**src/rtl/vlsu_seq.sv**
```systemverilog
// Vector load/store element sequencer: holds VL and walks element
// indices, issuing one word request per element via req/ack.
module vlsu_seq #(
    parameter int NUM_ELEM = 16,
    parameter int IDX_W    = 4,
    parameter int ADDR_W   = 32
) (
    input  logic              i_clock,
    input  logic              i_reset,
    input  logic              i_vl_wr,
    input  logic [IDX_W:0]    i_vl_val,
    input  logic              i_start,
    input  logic              i_is_store,
    input  logic [ADDR_W-1:0] i_base_addr,
    input  logic [ADDR_W-1:0] i_stride,
    output logic              o_mem_req,
    output logic              o_mem_we,
    output logic [ADDR_W-1:0] o_mem_addr,
    input  logic              i_mem_ack,
    output logic [IDX_W-1:0]  o_ele_idx,
    output logic              o_vreg_we,
    output logic              o_busy,
    output logic              o_done,
    output logic [IDX_W:0]    o_vl
);

    localparam logic [IDX_W:0] MAX_VL = (IDX_W+1)'(NUM_ELEM);

    typedef enum logic [1:0] {
        S_IDLE,
        S_ISSUE,
        S_DONE
    } state_t;

    state_t              r_state;
    state_t              w_next;
    logic [IDX_W:0]      r_vl;
    logic [IDX_W:0]      r_len;
    logic [IDX_W-1:0]    r_idx;
    logic [ADDR_W-1:0]   r_addr;
    logic [ADDR_W-1:0]   r_stride;
    logic                r_store;
    logic [IDX_W:0]      w_vl_clamp;
    logic                w_last;

    assign w_vl_clamp = (i_vl_val > MAX_VL) ? MAX_VL : i_vl_val;
    // r_len is the VL latched at start, so a same-cycle VL write
    // cannot change the length of the operation it coincides with.
    assign w_last     = ({1'b0, r_idx} == (r_len - 1'b1));

    always_ff @(posedge i_clock) begin
        if (i_reset) begin
            r_state <= S_IDLE;
        end else begin
            r_state <= w_next;
        end
    end

    always_comb begin
        w_next = r_state;
        case (r_state)
            S_IDLE: begin
                if (i_start) begin
                    w_next = (r_vl == '0) ? S_DONE : S_ISSUE;
                end
            end
            S_ISSUE: begin
                if (i_mem_ack && w_last) begin
                    w_next = S_DONE;
                end
            end
            S_DONE:  w_next = S_IDLE;
            default: w_next = S_IDLE;
        endcase
    end

    always_comb begin
        o_mem_req = 1'b0;
        o_mem_we  = 1'b0;
        o_vreg_we = 1'b0;
        o_busy    = 1'b0;
        o_done    = 1'b0;
        case (r_state)
            S_ISSUE: begin
                o_mem_req = 1'b1;
                o_mem_we  = r_store;
                o_vreg_we = i_mem_ack & ~r_store;
                o_busy    = 1'b1;
            end
            S_DONE: begin
                o_busy = 1'b1;
                o_done = 1'b1;
            end
            default: ;
        endcase
    end

    always_ff @(posedge i_clock) begin
        if (i_reset) begin
            r_vl     <= MAX_VL;
            r_len    <= '0;
            r_idx    <= '0;
            r_addr   <= '0;
            r_stride <= '0;
            r_store  <= 1'b0;
        end else begin
            case (r_state)
                S_IDLE: begin
                    if (i_vl_wr) begin
                        r_vl <= w_vl_clamp;
                    end
                    if (i_start) begin
                        r_len    <= r_vl;
                        r_idx    <= '0;
                        r_addr   <= i_base_addr;
                        r_stride <= i_stride;
                        r_store  <= i_is_store;
                    end
                end
                S_ISSUE: begin
                    if (i_mem_ack && !w_last) begin
                        r_idx  <= r_idx + 1'b1;
                        r_addr <= r_addr + r_stride;
                    end
                end
                default: ;
            endcase
        end
    end

    assign o_mem_addr = r_addr;
    assign o_ele_idx  = r_idx;
    assign o_vl       = r_vl;

endmodule

```
**config.mk**
```make
export PLATFORM = asap7
export DESIGN_NAME = vlsu_seq
export DESIGN_NICKNAME = d
export VERILOG_FILES = /design/src/rtl/vlsu_seq.sv
export SDC_FILE = /design/constraint.sdc
export NUM_CORES = 1
export LEC_CHECK = 0
export BUFFER_PORTS_ARGS = -buffer_cell BUFx2_ASAP7_75t_R
export CORE_ASPECT_RATIO = 1.75
export CORE_MARGIN = 1.2
export CORE_UTILIZATION = 53
export CORNER = TC
export DETAILED_ROUTE_END_ITERATION = 7
export PLACE_DENSITY = 0.87
export SLEW_MARGIN = 20
export SYNTH_ARGS = -nofsm -noshare
export SYNTH_HDL_FRONTEND = slang
export SYNTH_SLANG_ARGS = --single-unit
```
**constraint.sdc**
```tcl
# times in ps, capacitances in fF
create_clock -name i_clock -period 390 [get_ports i_clock]
set_input_delay 39 -clock i_clock [delete_from_list [all_inputs] [get_ports i_clock]]
set_output_delay 39 -clock i_clock [all_outputs]
set_load 5 [all_outputs]
```
==> insert_results.sql, run 1 <==
INSERT INTO impl_metrics (metric_group, metric, value, unit) VALUES
('clock_tree', 'clkTransAtPathRegs', '30', 'ps'),
('logic_synthesis', 'synthArstFlopShare', '0', '%'),
('timing', 'finalHoldWorstSlack', '3.45', 'ps'),
('power', 'total_leakage_power', '0.109', 'µW'),
('run_status', 'violated_checks', 'setup timing', ''),
('clock_tree', 'cts_tree', 'built', ''),
('placed_design', 'dpl-instance-area', '111', 'µm²'),
('floorplan', 'start_util', '54.7', '%'),
('route', 'detail_route.wl_per_cell', '2.07', 'µm'),
('floorplan', 'fp.dieW', '12.6', 'µm'),
('min_path', 'hold_path_end', 'o_vl[0]$_SDFFE_PP0P_', ''),
('route', 'avgViaCountPerCell', '7.19', ''),
('logic_synthesis', 'ys_warn_count', '1', ''),
('route', 'wl_m3', '1280', 'µm'),
('floorplan', 'design.core.area', '178', 'µm²'),
('timing', 'final_worst_slack', '-8.04', 'ps'),
('worst_setup_path', 'crit_path_start_kind', 'flop', ''),
('worst_setup_path', 'timing.critical_path.slowest_cell_delay', '67', 'ps'),
('power', 'vdd_drop_max', '4.28', 'mV'),
('power', 'pwr_density_cell', '8850', 'mW/mm²'),
('clock_tree', 'cts_max_path_buffers', '2', ''),
('worst_setup_path', 'worstSetupPathDepth', '11', ''),
('cells_and_area', 'final_cell_area', '117', 'µm²'),
('cells_and_area', 'area.growth.synth_to_final', '20.4', '%'),
('clock_tree', 'cts_buffers', '9', ''),
('route', 'routed_wl', '2320', 'µm'),
('timing', 'final_min_period_over_clock_period', '102', '%'),
('floorplan', 'die-height', '20.3', 'µm'),
('route', 'wl_m2', '718', 'µm'),
('placed_design', 'buffer_ports.inserted', '120', ''),
('cells_and_area', 'nNetsFinal', '1064', ''),
('worst_setup_path', 'crit_start', 'o_mem_addr[1]$_SDFFE_PP0P_', ''),
('route', 'detailroute.wirelength.m4', '207', 'µm'),
('floorplan', 'area_enclosed_by_the_die_boundary', '257', 'µm²'),
('grt', 'gr-total-overflow', '0', ''),
('grt', 'pin_count_of_the_biggest_net_entering_global_routing', '45', ''),
('cells_and_area', 'commonest_non_fill_non_tap_cell_in_the_layout', 'BUFx2', ''),
('floorplan', 'io-pin-count', '121', ''),
('timing', 'max_slew_margin', '54.7', '%'),
('min_path', 'min_delay_path_depth', '3', ''),
('timing', 'final_hold_viol_count', '0', ''),
('route', 'route.detailed.drc', '0', ''),
('placed_design', 'gp_routability_congestion', '0.628', ''),
('route', 'drt_iter0_markers', '170', ''),
('logic_synthesis', 'seq_total_area_yosys', '24.3', '%'),
('timing', 'max_clock_freq', '2510', 'MHz'),
('route', 'highest_layer', 'M5', ''),
('grt', 'grt_pass1_wl', '3610', 'µm'),
('logic_synthesis', 'synth.ff_latch_count', '81', ''),
('worst_setup_path', 'cp_data_arrival_time', '453', 'ps'),
('timing', 'report.final.slew_viol_count', '0', ''),
('logic_synthesis', 'mappedNetlistNets', '883', ''),
('placed_design', 'post-dp-hpwl', '1780', 'µm'),
('run', 'max_cap_viol_count', '0', ''),
('worst_setup_path', 'endpoint_kind', 'flop', ''),
('route', 'route.antenna.remaining_nets', '0', ''),
('worst_setup_path', 'reg2reg_slack', '-8', 'ps'),
('worst_setup_path', 'critical_path.slowest_cell', 'DFFHQNx1', ''),
('run_status', 'status', 'finished with violations', ''),
('floorplan', 'placement_rows', '65', ''),
('timing', 'timing_worst_slew_pin_value', '145', 'ps'),
('worst_setup_path', 'cp_data_required_time', '445', 'ps'),
('grt', 'globalRouteTotalUtil', '10.8', '%'),
('clock_tree', 'clock_sink_count', '81', ''),
('logic_synthesis', 'post_synth_num_cell_types', '41', ''),
('worst_setup_path', 'worst_r2r_path_depth', '11', ''),
('timing', 'setup_viol', '2', ''),
('worst_setup_path', 'critical_path.reg2reg.endpoint', 'o_mem_addr[24]$_SDFFE_PP0P_', ''),
('cells_and_area', 'layout-drive-gt1-share', '52.3', '%'),
('timing', 'final.setup_skew', '6.36', 'ps'),
('min_path', 'timing.hold.worst.class', 'primary input to flop', '');
[layer usage]
metal	up-vias	track usage, %
M7	-	0
M6	0	0
M5	0	4.47
M4	94	2.45
M3	494	25.0
M2	4322	19.8
M1	3168	-
[stage by stage]
step                      util [%]  TNS (ps)  instances
final                         65.8     -8.17       1123
after global routing          65.8     -49.9       1123
after CTS                     65.1     -8.68       1108
after detailed placement      62.5     -10.7       1068
after global placement        62.5     -1.04       1068
after floorplan                  -     -21.2        807
[state kept, by name, indices dropped and copies added, names as in the netlist]
signal and flops:
o_ele_idx 4, o_mem_addr 32, o_vl 5, r_len 5, r_state 2, r_store 1, r_stride 32
[worst max-delay path by stage]
stage                                              to
after global placement    o_mem_addr[24]$_SDFFE_PP0P_
after global routing      o_mem_addr[24]$_SDFFE_PP0P_
after floorplan           o_mem_addr[24]$_SDFFE_PP0P_
final                     o_mem_addr[24]$_SDFFE_PP0P_
after CTS                 o_mem_addr[24]$_SDFFE_PP0P_
after detailed placement  o_mem_addr[24]$_SDFFE_PP0P_
[cell families after synthesis]
group,synth area share [%]
simple gates,29.6
buf+inv,7.76
compound gates,23.8
flops,24.3
fa+ha+maj,3.98
xor+xnor,10.6
[cells in the mapped netlist, drive strengths merged, types with 4 or more instances]
cell type / n
NAND2: 87
AND2: 36
BUF: 56
OA211: 60
AOI21: 8
OR5: 6
AO21: 43
OA22: 5
AO221: 6
OA21: 37
OR4: 9
MAJ: 28
XNOR2: 26
AOI211: 7
XOR2: 38
OR2: 36
OAI21: 16
NOR2: 31
DFFHQN: 81
OR3: 34
AND4: 30
INV: 67
AND3: 30
AND5: 4
NAND3: 8
[power by group]
| part | internal (µW) | total [µW] | switching [µW] | leakage, µW |
|---|---|---|---|---|
| registers | 290 | 330 | 39.6 | 0.0183 |
| clock network | 148 | 243 | 95.0 | 0.00421 |
| logic | 227 | 464 | 237 | 0.0860 |
| total | 666 | 1040 | 372 | 0.109 |
[layout make-up]
cell class / count / area (µm²)
inverters: 67 / 2.99
clock buffers: 14 / 2.74
fillers: 941 / 60.9
clock inverters: 2 / 0.175
flip-flops and latches: 81 / 23.6
well taps: 130 / 3.79
multi-input cells: 603 / 66.3
repair buffers: 226 / 17.7
[worst reg2reg max path, stage delays in order (launching register included)]
cell      delay [ps]
DFFHQNx1          67
INVx2             19
FAx1              30
MAJx2             36
MAJx2             32
OA21x2            27
OA21x2            27
OA31x2            27
OR5x1             46
NAND3x1           16
AND4x1            33
OA31x2            28
[repair_timing]
| item | 4_1_cts | 5_1_grt |
|---|---|---|
| hold endpoints to repair | 21 | 12 |
| endpoints found under the setup margin | 4 | 9 |
| pin swaps | 8 | 10 |
| hold buffers | 21 | 12 |
| gates resized for setup | 1 | 4 |
| setup buffers | 3 | 3 |
No activity file was read; power rests on OpenSTA's default activity.
==> run 2: changes to the inputs <==
--- a/config.mk
+++ b/config.mk
@@ -8,10 +8,11 @@
 export BUFFER_PORTS_ARGS = -buffer_cell BUFx2_ASAP7_75t_R
 export CORE_ASPECT_RATIO = 1.75
 export CORE_MARGIN = 1.2
-export CORE_UTILIZATION = 53
+export CORE_UTILIZATION = 54
 export CORNER = TC
+export CTS_BUF_LIST = BUFx8_ASAP7_75t_R
 export DETAILED_ROUTE_END_ITERATION = 7
-export PLACE_DENSITY = 0.87
+export PLACE_DENSITY = 0.88
 export SLEW_MARGIN = 20
 export SYNTH_ARGS = -nofsm -noshare
 export SYNTH_HDL_FRONTEND = slang
==> run 2 against run 1 <==
Effect of this change: the flow still finishes with violations (setup timing); total power shrank 5.6%; global-route usage rose by 0.069 points; utilization down 1.6 points; maximum frequency is 0.50% higher; critical path depth unchanged; sequential cell count unchanged; critical endpoint unchanged; highest routed layer is now M7.
==> insert_results.sql, run 2 (same netlist as run 1, synthesis figures left out) <==
INSERT INTO impl_metrics (metric_group, metric, value, unit) VALUES
('clock_tree', 'htree_num_levels', '3', ''),
('timing', 'min_period', '396', 'ps'),
('clock_tree', 'worst_skew_pair.late_latency', '56', 'ps'),
('power', 'pwr_density_cell', '8610', 'mW/mm²'),
('grt', 'grt_pass1_wl', '3580', 'µm'),
('route', 'wl_m2', '716', 'µm'),
('worst_setup_path', 'cp_data_arrival_time', '440', 'ps'),
('timing', 'final_worst_slack', '-6.04', 'ps'),
('cells_and_area', 'antennaDiodeCount', '0', ''),
('power', 'power_share_of_the_sequential_group', '34.0', '%'),
('clock_tree', 'ctsHoldBuffers', '0', ''),
('worst_setup_path', 'critical_path_buf_inv_count', '1', ''),
('route', 'detailroute.wirelength.m4', '221', 'µm'),
('timing', 'rsz0062_at_grt', 'true', ''),
('run_status', 'violated_checks', 'setup timing', ''),
('worst_setup_path', 'classification_of_the_worst_setup_path', 'flop to flop', ''),
('worst_setup_path', 'worstSetupPathDepth', '11', ''),
('worst_setup_path', 'timing.critical_path.slowest_cell_delay', '65', 'ps'),
('power', 'power.share.clock', '19.2', '%'),
('timing', 'finalHoldWorstSlack', '13.8', 'ps'),
('route', 'route.antenna.remaining_nets', '0', ''),
('cells_and_area', 'area.growth.synth_to_final', '16.8', '%'),
('floorplan', 'die-height', '20.2', 'µm'),
('run_status', 'status', 'finished with violations', ''),
('run', 'max_cap_viol_count', '0', ''),
('placed_design', 'post-dp-hpwl', '1770', 'µm'),
('power', 'totalPowerFinal', '980', 'µW'),
('grt', 'first_global_vias', '7439', ''),
('clock_tree', 'clkTransAtPathRegs', '18', 'ps'),
('route', 'avgViaCountPerCell', '7.30', ''),
('timing', 'final.setup_skew', '3.86', 'ps'),
('worst_setup_path', 'cp_data_required_time', '434', 'ps'),
('route', 'routed_wl', '2310', 'µm'),
('clock_tree', 'clk_root_buffer_cell', 'BUFx8', ''),
('cells_and_area', 'commonest_non_fill_non_tap_cell_in_the_layout', 'BUFx2', ''),
('cells_and_area', 'layout-drive-gt1-share', '50.0', '%'),
('grt', 'pin_count_of_the_biggest_net_entering_global_routing', '51', ''),
('clock_tree', 'cts_tree', 'built', ''),
('placed_design', 'dpl-instance-area', '111', 'µm²'),
('timing', 'timing_worst_slew_pin_value', '147', 'ps'),
('timing', 'setup_viol', '2', ''),
('timing', 'final_hold_viol_count', '0', ''),
('timing', 'max_clock_freq', '2520', 'MHz'),
('timing', 'max_slew_margin', '54.1', '%'),
('cells_and_area', 'final_cell_area', '114', 'µm²'),
('worst_setup_path', 'worst_r2r_path_depth', '11', ''),
('placed_design', 'gp_routability_congestion', '0.630', ''),
('route', 'detail_route.wl_per_cell', '2.13', 'µm'),
('power', 'total_leakage_power', '0.104', 'µW'),
('min_path', 'timing.hold.worst.class', 'primary input to flop', ''),
('floorplan', 'fp.dieW', '12.6', 'µm'),
('route', 'wl_m3', '1280', 'µm'),
('timing', 'report.final.slew_viol_count', '0', ''),
('worst_setup_path', 'crit_path_max_fanout', '4', ''),
('floorplan', 'placement_rows', '65', ''),
('cells_and_area', 'nNetsFinal', '1026', ''),
('floorplan', 'design.core.area', '177', 'µm²'),
('power', 'share_comb_of_total_power', '46.8', '%'),
('route', 'drt_iter0_markers', '183', ''),
('power', 'internal-power', '613', 'µW'),
('grt', 'globalRouteTotalUtil', '10.8', '%'),
('route', 'route.detailed.drc', '0', ''),
('power', 'vdd_drop_max', '2.96', 'mV'),
('timing', 'final_min_period_over_clock_period', '102', '%'),
('cells_and_area', 'most_used_cells_in_the_layout_excluding_fill_and_tap_cells', 'BUFx2 (120), NAND2x1 (87), DFFHQNx1 (81), INVx1 (63), BUFx3 (63)', ''),
('grt', 'gr-total-overflow', '0', ''),
('worst_setup_path', 'path_cells', 'INVx2 -> FAx1 -> MAJx2 -> MAJx2 -> OA21x2 -> OA21x2 -> OA31x2 -> OR5x1 -> NAND3x1 -> AND4x1 -> OA31x2', ''),
('worst_setup_path', 'timing.critical_path.max_delay_family', 'compound AO/OA/AOI/OAI gates', ''),
('route', 'firstDrtPassIters', '4', ''),
('worst_setup_path', 'endpoint_kind', 'flop', ''),
('worst_setup_path', 'crit_path_start_kind', 'flop', ''),
('placed_design', 'dp_slack', '-6.99', 'ps'),
('placed_design', 'place_inst', '1065', ''),
('min_path', 'min_delay_path_depth', '2', ''),
('clock_tree', 'clock_sink_count', '81', ''),
('floorplan', 'area_enclosed_by_the_die_boundary', '253', 'µm²'),
('route', 'vias', '7918', ''),
('floorplan', 'io-pin-count', '121', ''),
('floorplan', 'start_util', '54.9', '%'),
('placed_design', 'buffer_ports.inserted', '120', ''),
('clock_tree', 'cts_max_path_buffers', '2', ''),
('power', 'power.net_switching', '367', 'µW'),
('power', 'swShare', '37.4', '%'),
('cells_and_area', 'stdcell_count', '1084', ''),
('worst_setup_path', 'critical_path.slowest_cell', 'DFFHQNx1', ''),
('clock_tree', 'cts_buffers', '9', '');
==> run 2: cell types whose count changed in the layout (fill, tap and decap cells not counted) <==
cell,change
BUFx4,-10
AO21x1,+2
INVx2,+3
AO21x2,-2
BUFx24,-4
DFFHQNx2,-1
BUFx6f,+3
INVx5,-1
BUFx8,+11
BUFx3,-7
BUFx2,-34
DFFHQNx1,+1
==> run 2: repair_timing <==
item	in CTS	in global routing
setup endpoints to repair	3	10
pin swaps	0	6
setup buffers	0	4
resized for setup	2	0
==> run 2: through the flow <==
step	TNS (ps)	util (%)
final	-7.47	64.2
after global routing	-26.0	64.2
after CTS	-2.66	64.0
after detailed placement	-6.99	62.8
after global placement	0	62.8
after floorplan	-21.2	-
==> run 2: layer usage <==
layer	part of all wire, %	vias to the layer above	track usage, %
M2	31	4226	20.4
M5	3.5	2	3.29
M6	0	2	0
M4	9.6	80	2.79
M1	-	3090	-
M7	0.17	-	0.201
M3	56	518	25.2
==> run 2: worst paths after layout <==
kind / startpoint / end / slack (ps)
worst max register to register: o_mem_addr[1]$_SDFFE_PP0P_ / o_mem_addr[24]$_SDFFE_PP0P_ / -6
worst min-delay path: i_stride[1] / r_stride[1]$_SDFFE_PP0P_ / 14
worst max-delay path: o_mem_addr[1]$_SDFFE_PP0P_ / o_mem_addr[24]$_SDFFE_PP0P_ / -6
worst min register to register: o_ele_idx[2]$_SDFFE_PP0P_ / o_ele_idx[2]$_SDFFE_PP0P_ / 78
==> run 2: worst register-to-register path, stage delays in order, from the launching register on <==
cell	delay, ps
DFFHQNx1	65
INVx2	19
FAx1	26
MAJx2	36
MAJx2	32
OA21x2	27
OA21x2	28
OA31x2	27
OR5x1	46
NAND3x1	17
AND4x1	34
OA31x2	28
==> run 2: final cells by class <==
type / count / area, µm²
fillers: 943 / 63.4
multi-input cells: 603 / 66.2
repair buffers: 188 / 15.0
flip-flops and latches: 81 / 23.6
well taps: 130 / 3.79
inverters: 67 / 3.00
clock inverters: 4 / 0.233
clock buffers: 11 / 1.92
==> run 2: power groups by stage <==
| stage | Sequential, µW | Clock, µW | Combinational (µW) |
|---|---|---|---|
| after floorplan | 330 | 0 | 377 |
| after CTS | 333 | 188 | 454 |
| final | 333 | 188 | 458 |
| after global routing | 335 | 196 | 476 |
| after global placement | 340 | 0 | 449 |
| after detailed placement | 340 | 0 | 452 |
==> run 3: changes to the inputs <==
--- a/config.mk
+++ b/config.mk
@@ -8,12 +8,12 @@
 export BUFFER_PORTS_ARGS = -buffer_cell BUFx2_ASAP7_75t_R
 export CORE_ASPECT_RATIO = 1.75
 export CORE_MARGIN = 1.2
-export CORE_UTILIZATION = 54
+export CORE_UTILIZATION = 60
 export CORNER = TC
 export CTS_BUF_LIST = BUFx8_ASAP7_75t_R
 export DETAILED_ROUTE_END_ITERATION = 7
-export PLACE_DENSITY = 0.88
-export SLEW_MARGIN = 20
+export PLACE_DENSITY = 0.92
+export SLEW_MARGIN = 0
 export SYNTH_ARGS = -nofsm -noshare
 export SYNTH_HDL_FRONTEND = slang
 export SYNTH_SLANG_ARGS = --single-unit
==> constraint.sdc (replaced) <==
# times in ps, capacitances in fF
create_clock -name i_clock -period 490 [get_ports i_clock]
set_input_delay 49 -clock i_clock [delete_from_list [all_inputs] [get_ports i_clock]]
set_output_delay 49 -clock i_clock [all_outputs]
set_load 5 [all_outputs]
==> run 3 against run 2 <==
Effect of this change: worst setup slack better by 75 ps; final cell count decreased by 6.0%; sequential power fell by 16%; final area decreased by 5.0%; total power is 24% lower; the run now ends clean; sequential cell count unchanged; critical endpoint unchanged; worst hold slack gained 9.2 ps; register-to-register slack gained 75 ps.
==> insert_results.sql, run 3 (same netlist as run 1, synthesis figures left out) <==
INSERT INTO impl_metrics (metric_group, metric, value, unit) VALUES
('run_status', 'status', 'complete, no violations', ''),
('route', 'route.detailed.drc', '0', ''),
('grt', 'grt_pass1_wl', '3390', 'µm'),
('clock_tree', 'clk_root_buffer_cell', 'BUFx8', ''),
('power', 'share_comb_of_total_power', '43.3', '%'),
('power', 'power.share.clock', '19.2', '%'),
('timing', 'report.final.slew_viol_count', '0', ''),
('cells_and_area', 'layout-drive-gt1-share', '46.2', '%'),
('route', 'avgViaCountPerCell', '7.53', ''),
('timing', 'setup_viol', '0', ''),
('timing', 'final.setup_skew', '4.25', 'ps'),
('route', 'vias', '7674', ''),
('route', 'firstDrtPassIters', '4', ''),
('cells_and_area', 'commonest_non_fill_non_tap_cell_in_the_layout', 'BUFx2', ''),
('clock_tree', 'clkTransAtPathRegs', '18', 'ps'),
('floorplan', 'io-pin-count', '121', ''),
('route', 'route.antenna.remaining_nets', '0', ''),
('worst_setup_path', 'reg2reg_slack', '69', 'ps'),
('timing', 'timing_worst_slew_pin_value', '152', 'ps'),
('timing', 'final_hold_viol_count', '0', ''),
('route', 'drt_iter0_markers', '152', ''),
('grt', 'first_global_vias', '7232', ''),
('cells_and_area', 'fin_util', '68.6', '%'),
('cells_and_area', 'stdcell_count', '1019', ''),
('timing', 'max_clock_freq', '2370', 'MHz'),
('floorplan', 'die-height', '19.3', 'µm'),
('worst_setup_path', 'critical_path.slowest_cell', 'DFFHQNx1', ''),
('min_path', 'min_delay_path_depth', '2', ''),
('power', 'total_leakage_power', '0.0943', 'µW'),
('clock_tree', 'postCtsResizedCells', '0', ''),
('timing', 'min_period', '421', 'ps'),
('worst_setup_path', 'critical_path.reg2reg.endpoint', 'o_mem_addr[24]$_SDFFE_PP0P_', ''),
('cells_and_area', 'antennaDiodeCount', '0', ''),
('floorplan', 'fp.dieW', '12.0', 'µm'),
('power', 'power_share_of_the_sequential_group', '37.4', '%'),
('power', 'power.net_switching', '284', 'µW'),
('timing', 'totalNegativeSetupSlack', '0', 'ps'),
('power', 'vdd_drop_max', '2.95', 'mV'),
('timing', 'final_min_period_over_clock_period', '86.0', '%'),
('clock_tree', 'clock_sink_count', '81', ''),
('cells_and_area', 'area.growth.synth_to_final', '11.0', '%'),
('grt', 'gr-total-overflow', '0', ''),
('route', 'detailroute.wirelength.m4', '217', 'µm'),
('worst_setup_path', 'crit_path_start_kind', 'flop', ''),
('route', 'detail_route.wl_per_cell', '2.13', 'µm'),
('placed_design', 'buffer_ports.inserted', '120', ''),
('worst_setup_path', 'cp_data_arrival_time', '465', 'ps'),
('worst_setup_path', 'worst_r2r_path_depth', '11', ''),
('floorplan', 'placement_rows', '61', ''),
('run', 'max_cap_viol_count', '0', ''),
('worst_setup_path', 'worstReg2RegStart', 'o_mem_addr[1]$_SDFFE_PP0P_', ''),
('clock_tree', 'htree_num_levels', '3', ''),
('timing', 'max_slew_margin', '52.5', '%'),
('worst_setup_path', 'endpoint_kind', 'flop', ''),
('min_path', 'timing.hold.worst.class', 'primary input to flop', ''),
('clock_tree', 'ctsHoldBuffers', '0', ''),
('min_path', 'min_from', 'i_stride[3]', ''),
('route', 'wl_m2', '687', 'µm'),
('clock_tree', 'worst_skew_pair.late_latency', '57', 'ps'),
('power', 'internal-power', '461', 'µW'),
('placed_design', 'place_inst', '1003', ''),
('worst_setup_path', 'classification_of_the_worst_setup_path', 'flop to flop', ''),
('power', 'swShare', '38.2', '%'),
('clock_tree', 'cts_tree', 'built', ''),
('placed_design', 'gp_routability_congestion', '0.635', ''),
('power', 'pwr_density_cell', '6890', 'mW/mm²'),
('worst_setup_path', 'timing.critical_path.slowest_cell_delay', '62', 'ps'),
('floorplan', 'design.core.area', '157', 'µm²'),
('placed_design', 'post-dp-hpwl', '1650', 'µm'),
('clock_tree', 'post-cts-setup-buffer-count', '0', ''),
('cells_and_area', 'most_used_cells_in_the_layout_excluding_fill_and_tap_cells', 'BUFx2 (120), NAND2x1 (87), DFFHQNx1 (81), INVx1 (68), OA211x2 (60)', ''),
('min_path', 'hold_path_end', 'r_stride[3]$_SDFFE_PP0P_', ''),
('timing', 'rsz0062_at_grt', 'false', ''),
('worst_setup_path', 'cp_data_required_time', '534', 'ps'),
('floorplan', 'start_util', '61.9', '%'),
('worst_setup_path', 'path_cells', 'INVx1 -> FAx1 -> MAJx2 -> MAJx2 -> OA21x2 -> OA21x2 -> OA31x2 -> OR5x1 -> NAND3x1 -> AND4x1 -> OA31x2', ''),
('cells_and_area', 'final.fill_count', '801', ''),
('clock_tree', 'cts_max_path_buffers', '2', ''),
('cells_and_area', 'nNetsFinal', '968', ''),
('clock_tree', 'cts_buffers', '9', ''),
('grt', 'pin_count_of_the_biggest_net_entering_global_routing', '46', ''),
('grt', 'globalRouteTotalUtil', '11.2', '%'),
('route', 'wl_m3', '1180', 'µm'),
('floorplan', 'area_enclosed_by_the_die_boundary', '232', 'µm²'),
('worst_setup_path', 'crit_path_max_fanout', '4', ''),
('route', 'routed_wl', '2180', 'µm');
-- run 3: power by group through the flow --
stage	clock (µW)	combinational, µW	sequential [µW]
2_1_floorplan	0	300	262
3_3_place_gp	0	318	284
3_5_place_dp	0	319	285
4_1_cts	144	321	279
5_1_grt	149	334	281
6_report	143	323	279
-- run 3: layout make-up --
cell class / count / area, µm² / area share (%)
inverters: 67 / 2.97 / 2.75
clock inverters: 6 / 0.335 / 0.310
well taps: 122 / 3.56 / 3.29
repair buffers: 130 / 9.62 / 8.90
clock buffers: 10 / 1.75 / 1.62
multi-input cells: 603 / 66.2 / 61.3
flip-flops and latches: 81 / 23.6 / 21.9
-- run 3: worst max-delay path: cells and delay by family (launching register included) --
family,cells,cell delay (ps)
compound gates,4,116
simple gates,3,105
fa+ha+maj,3,100
flops,1,62
buf+inv,1,25
-- run 3: layer usage --
layer | track usage [%] | part of all wire [%]
M2 | 21.4 | 32
M3 | 26.0 | 54
M4 | 2.51 | 10
M5 | 3.94 | 4.0
M6 | 0 | 0
M7 | 0 | 0
-- run 3: stage by stage --
stage | hold slack (ps) | area, µm² | power (µW) | worst slack [ps]
2_1_floorplan | 62.2 | 97.4 | 562 | 58.8
3_3_place_gp | 65.2 | 106 | 602 | 77.1
3_5_place_dp | 65.4 | 106 | 604 | 68.8
4_1_cts | 22.3 | 108 | 743 | 70.4
5_1_grt | 21.7 | 108 | 765 | 64.4
6_report | 23.1 | 108 | 745 | 68.7
-- run 3: worst max-delay path by stage --
stage,from,end,slack [ps],cells past startpoint
detailed placement,o_mem_addr[0]$_SDFFE_PP0P_,o_mem_addr[24]$_SDFFE_PP0P_,69,11
global route,o_mem_addr[0]$_SDFFE_PP0P_,o_mem_addr[24]$_SDFFE_PP0P_,64,11
CTS,o_mem_addr[0]$_SDFFE_PP0P_,o_mem_addr[24]$_SDFFE_PP0P_,70,11
finish,o_mem_addr[1]$_SDFFE_PP0P_,o_mem_addr[24]$_SDFFE_PP0P_,69,11
floorplan,o_mem_addr[1]$_SDFFE_PP0P_,o_mem_addr[24]$_SDFFE_PP0P_,59,11
global placement,o_mem_addr[1]$_SDFFE_PP0P_,o_mem_addr[24]$_SDFFE_PP0P_,77,11
